===== config.mk =====
export PLATFORM = ihp-sg13g2
export DESIGN_NAME = full_adder
export DESIGN_NICKNAME = d
export VERILOG_FILES = /design/src/rtl/full_adder_pkg.sv /design/src/rtl/full_adder_cell.sv /design/src/rtl/full_adder.sv
export SDC_FILE = /design/constraint.sdc
export NUM_CORES = 1
export LEC_CHECK = 0
export BUFFER_PORTS_ARGS = -buffer_cell sg13g2_buf_2
export CAP_MARGIN = 30
export CORE_AREA = 22 22 85 88
export CTS_CLUSTER_SIZE = 8
export DETAILED_ROUTE_END_ITERATION = 8
export DIE_AREA = 0 0 107 110
export MAX_ROUTING_LAYER = Metal4
export PLACE_DENSITY_LB_ADDON = 0.2
export SLEW_MARGIN = 20
export SYNTH_ARGS = -nofsm -noshare
export SYNTH_HDL_FRONTEND = slang
export SYNTH_HIERARCHICAL = 1
export SYNTH_SLANG_ARGS = --single-unit

===== constraint.sdc =====
create_clock -name clk -period 1.2 [get_ports clk]
set_input_delay 0.24 -clock clk [delete_from_list [all_inputs] [get_ports clk]]
set_output_delay 0.24 -clock clk [all_outputs]
set_load 0.02 [all_outputs]

===== src/rtl/full_adder_pkg.sv =====
// Purpose: shared constants and the result record for the registered ripple adder.
// Latency: not applicable (types and constants only).
// Backpressure: not applicable.
package full_adder_pkg;

    // Default operand width and the widest operand the adder is meant to support
    localparam int DEFAULT_WIDTH = 1;
    localparam int MAX_WIDTH     = 64;

    // Adder result record sized for the widest operand; narrower users zero-extend sum
    typedef struct packed {
        logic                 cout;
        logic                 overflow;
        logic [MAX_WIDTH-1:0] sum;
    } fa_result_t;

    // Signed overflow from the carries into and out of the MSB
    function automatic logic signed_ovf(input logic carry_into_msb, input logic carry_out_msb);
        return carry_into_msb ^ carry_out_msb;
    endfunction

endpackage


===== src/rtl/full_adder_cell.sv =====
// Purpose: one-bit combinational full adder cell, a link of the ripple chain.
// Latency: 0 cycles (pure combinational).
// Backpressure: none.
module full_adder_cell (
    input  logic a,
    input  logic b,
    input  logic cin,
    output logic sum,
    output logic cout
);

    logic prop;

    // Propagate term shared by the sum and the carry equations
    assign prop = a ^ b;
    assign sum  = prop ^ cin;
    assign cout = (a & b) | (cin & prop);

endmodule


===== src/rtl/full_adder.sv =====
// Purpose: WIDTH-bit ripple-carry adder with registered sum, carry-out and signed overflow.
// Latency: 1 cycle from an in_valid input to sum/cout/overflow/out_valid.
// Backpressure: none; accepts one input every cycle, outputs hold while in_valid is low.
module full_adder
    import full_adder_pkg::*;
#(
    parameter int WIDTH = DEFAULT_WIDTH
) (
    input  logic             clk,
    input  logic             rst_n,
    input  logic [WIDTH-1:0] a,
    input  logic [WIDTH-1:0] b,
    input  logic             cin,
    input  logic             in_valid,
    output logic [WIDTH-1:0] sum,
    output logic             cout,
    output logic             overflow,
    output logic             out_valid
);

    // carry[i] is the carry into bit i; carry[WIDTH] is the carry out of the MSB
    logic [WIDTH:0]   carry;
    logic [WIDTH-1:0] sum_comb;
    logic             ovf_comb;

    logic [WIDTH-1:0] sum_d,       sum_q;
    logic             cout_d,      cout_q;
    logic             overflow_d,  overflow_q;
    logic             out_valid_d, out_valid_q;

    assign carry[0] = cin;

    // Purely combinational ripple chain, one cell per operand bit
    for (genvar i = 0; i < WIDTH; i++) begin : g_cell
        full_adder_cell u_cell (
            .a    (a[i]),
            .b    (b[i]),
            .cin  (carry[i]),
            .sum  (sum_comb[i]),
            .cout (carry[i+1])
        );
    end

    // For WIDTH=1 the carry into the MSB is cin itself
    assign ovf_comb = signed_ovf(carry[WIDTH-1], carry[WIDTH]);

    // Next-state: load a fresh result on in_valid, otherwise hold (keeps X inputs out of the outputs)
    always_comb begin
        sum_d       = sum_q;
        cout_d      = cout_q;
        overflow_d  = overflow_q;
        out_valid_d = 1'b0;
        if (in_valid) begin
            sum_d       = sum_comb;
            cout_d      = carry[WIDTH];
            overflow_d  = ovf_comb;
            out_valid_d = 1'b1;
        end
    end

    // Output stage registers; synchronous reset wins over a simultaneous valid input
    always_ff @(posedge clk) begin
        if (!rst_n) begin
            sum_q       <= '0;
            cout_q      <= 1'b0;
            overflow_q  <= 1'b0;
            out_valid_q <= 1'b0;
        end else begin
            sum_q       <= sum_d;
            cout_q      <= cout_d;
            overflow_q  <= overflow_d;
            out_valid_q <= out_valid_d;
        end
    end

    assign sum       = sum_q;
    assign cout      = cout_q;
    assign overflow  = overflow_q;
    assign out_valid = out_valid_q;

endmodule


==> run metrics <==
status finished, final reports clean; Flop pwr share 0.612; DR pass1 iterations 4; final hold vios 0; critical path peak fanout 4; Netlist cell types 8; fraction of layout cells with a size suffix above 1 0.3636; maximum VDD drop 0.0008082 V; Critical Path AT 0.70 ns; Initial DRC Count 11; most frequent CP cell xnor2_1; Startpoint Class input port; WL Metal3 357 microns; sw frac 0.1749; Avg Vias per Cell 4.576; min Tclk post-route 0.6769 ns; area leader, netlist dfrbpq_1; Pins Over Slew Limit 0; post-synth top area share 0.5567; final setup vio count 0; core area 4041 sq um; Diodes inserted 0; Buf/Inv on CP 1; via count 151; Syn. warnings 4; Setup Crit Path Kind input port to register; Mapped Cells 18; Mapped Area 352.0 sq um; Synth area leaders dfrbpq_1 56%, xnor2_1 12%, mux2_1 10%, and2_1 7.7%, a21oi_1 5.2%; vias in the first global route 155; Cell Pwr Density 656.5 nW/um^2; CTS Hold Bufs 0; Die Area 11,770 sq um; Nets 41; Seq/Total Area, Yosys 0.5567; Psw 0.05544 mW; Starting Density 0.08711; DRT antenna net count 0; Post-CTS Repair Setup Buffers 0; CTS tree done; All-Layer GR Usage 0.01257; grt total ovfl 0; Internal Power 0.2612 mW; crit path capture type register; largest net degree at the start of global routing 6; Clock Tree Buf Depth 2; clock root cell buf_2; FF-to-FF setup slack 0.73 ns; part of the cycle the worst path needs 0.5641; post-CTS sizing 0; Final GP Congestion 0.5540; Rel. slew slack 0.9585; std cell rows 17; H-tree levels 1; Max Cap Viol 0; height of the die 110 microns; first-pass GRT wire length 986 microns; Final Skew 0 ns; Synth Register Bits 4; Slowest cell on crit path mux2_1; Filler cells 315; Commonest cells post-synth 4 x dfrbpq_1, 3 x and2_1, 3 x xnor2_1; Primary FF master, synth dfrbpq_1; Crit path required time 1.22 ns; Sequential Area 196.0 sq um; CP cell instances buf_2 > xnor2_1 > xnor2_1 > mux2_1 > and2_1; Syn-to-layout area delta 37.11%; drc violations 0; combinational share of power 0.132; num tapcells 0; number of buffers added on ports 9; Num CTS Buffers 3; clock latency on the worst-skew pair 0.13 ns; multi-input logic area 148.8 sq um; pin slew with the least headroom to its limit 0.1041 ns; count leader, synth dfrbpq_1; Setup TNS Final 0 ns; CTS sink cnt 4; Metal4 WL 2 microns; Max stage delay on crit path 0.11 ns; routed length on Metal2 344 microns; Leakage 221.2 nW; hold crit path type input port to register; initial antenna violation count 0; io pins 10; Die W 107 microns; CTS clk-pin slew, worst paths 0.03 ns; Syn Area/Cell 19.56 sq um; RSZ-0062 raised after global routing no; WL/cell 21.36 microns; power consumption 0.3169 mW; clock share of power 0.256; fmax 1.477 GHz; WL final 705 microns; CP top delay family XOR/XNOR gates; max-fanout violation count 0
==> placed cells by master, fill, tap and decap left out <==
cell       n
tiehi      4
nor2_1     2
o21ai_1    1
xnor2_1    3
buf_2     12
and2_1     3
mux2_1     2
dfrbpq_1   4
a21oi_1    2
==> logic make-up after synthesis <==
group	count (synthesis)	synth area share
muxes	2	0.1031
AOI/OAI and AO/OA	3	0.07732
other	1	0.02062
DFF	4	0.5567
and+or+nand+nor	5	0.1186
xor gates and xnor gates	3	0.1237
==> flip-flops by register name, summed over array words and instances (netlist names) <==
register / flops
cout: 1
out_valid: 1
overflow: 1
sum: 1
==> worst paths after layout <==
kind | from | end | cells past startpoint
worst min register to register | overflow$_SDFFE_PN0P_ | overflow$_SDFFE_PN0P_ | 2
worst max register to register | sum$_SDFFE_PN0P_ | sum$_SDFFE_PN0P_ | 2
worst min-delay path | rst_n | cout$_SDFFE_PN0P_ | 2
worst max-delay path | cin | sum$_SDFFE_PN0P_ | 5
==> through the flow <==
step | hold WS (ns) | instance area (sq um) | cells | util | worst slack (ns)
after detailed placement | 0.3170 | 455.4 | 30 | 0.1127 | 0.3845
after CTS | 0.2762 | 482.6 | 33 | 0.1194 | 0.5187
after global routing | 0.2709 | 482.6 | 33 | 0.1194 | 0.4659
after floorplan | 0.3108 | 373.8 | 21 | - | 0.4892
final | 0.2788 | 482.6 | 33 | 0.1194 | 0.5231
after global placement | 0.3209 | 455.4 | 30 | 0.1127 | 0.3850
==> metal layers <==
layer / vias up / part of all wire / GRT usage
Metal5: - / 0 / -
Metal4: 0 / 0.0028 / 0
Metal3: 2 / 0.51 / 0.01465
Metal2: 60 / 0.49 / 0.02247
Metal1: 89 / - / -
==> area by class of cell <==
type / instances / area share
clock buffers: 3 / 0.05639
multi-input cells: 13 / 0.3083
flip-flops and latches: 4 / 0.4060
tie cells: 4 / 0.06015
repair buffers: 9 / 0.1692
==> power groups by stage <==
stage	Sequential (mW)	Clock, mW	Combinational (mW)
floorplan	0.201	0	0.0178
global placement	0.196	0	0.0422
detailed placement	0.196	0	0.0419
CTS	0.194	0.0842	0.0419
global route	0.195	0.0899	0.0455
finish	0.194	0.0810	0.0418
==> worst register-to-register path: cells and delay by family, from the launching register on <==
family / cells / stage delay, ns
and+or+nand+nor: 1 / 0.08
muxes: 1 / 0.10
DFF: 1 / 0.18
No activity file was read; power rests on OpenSTA's default activity.
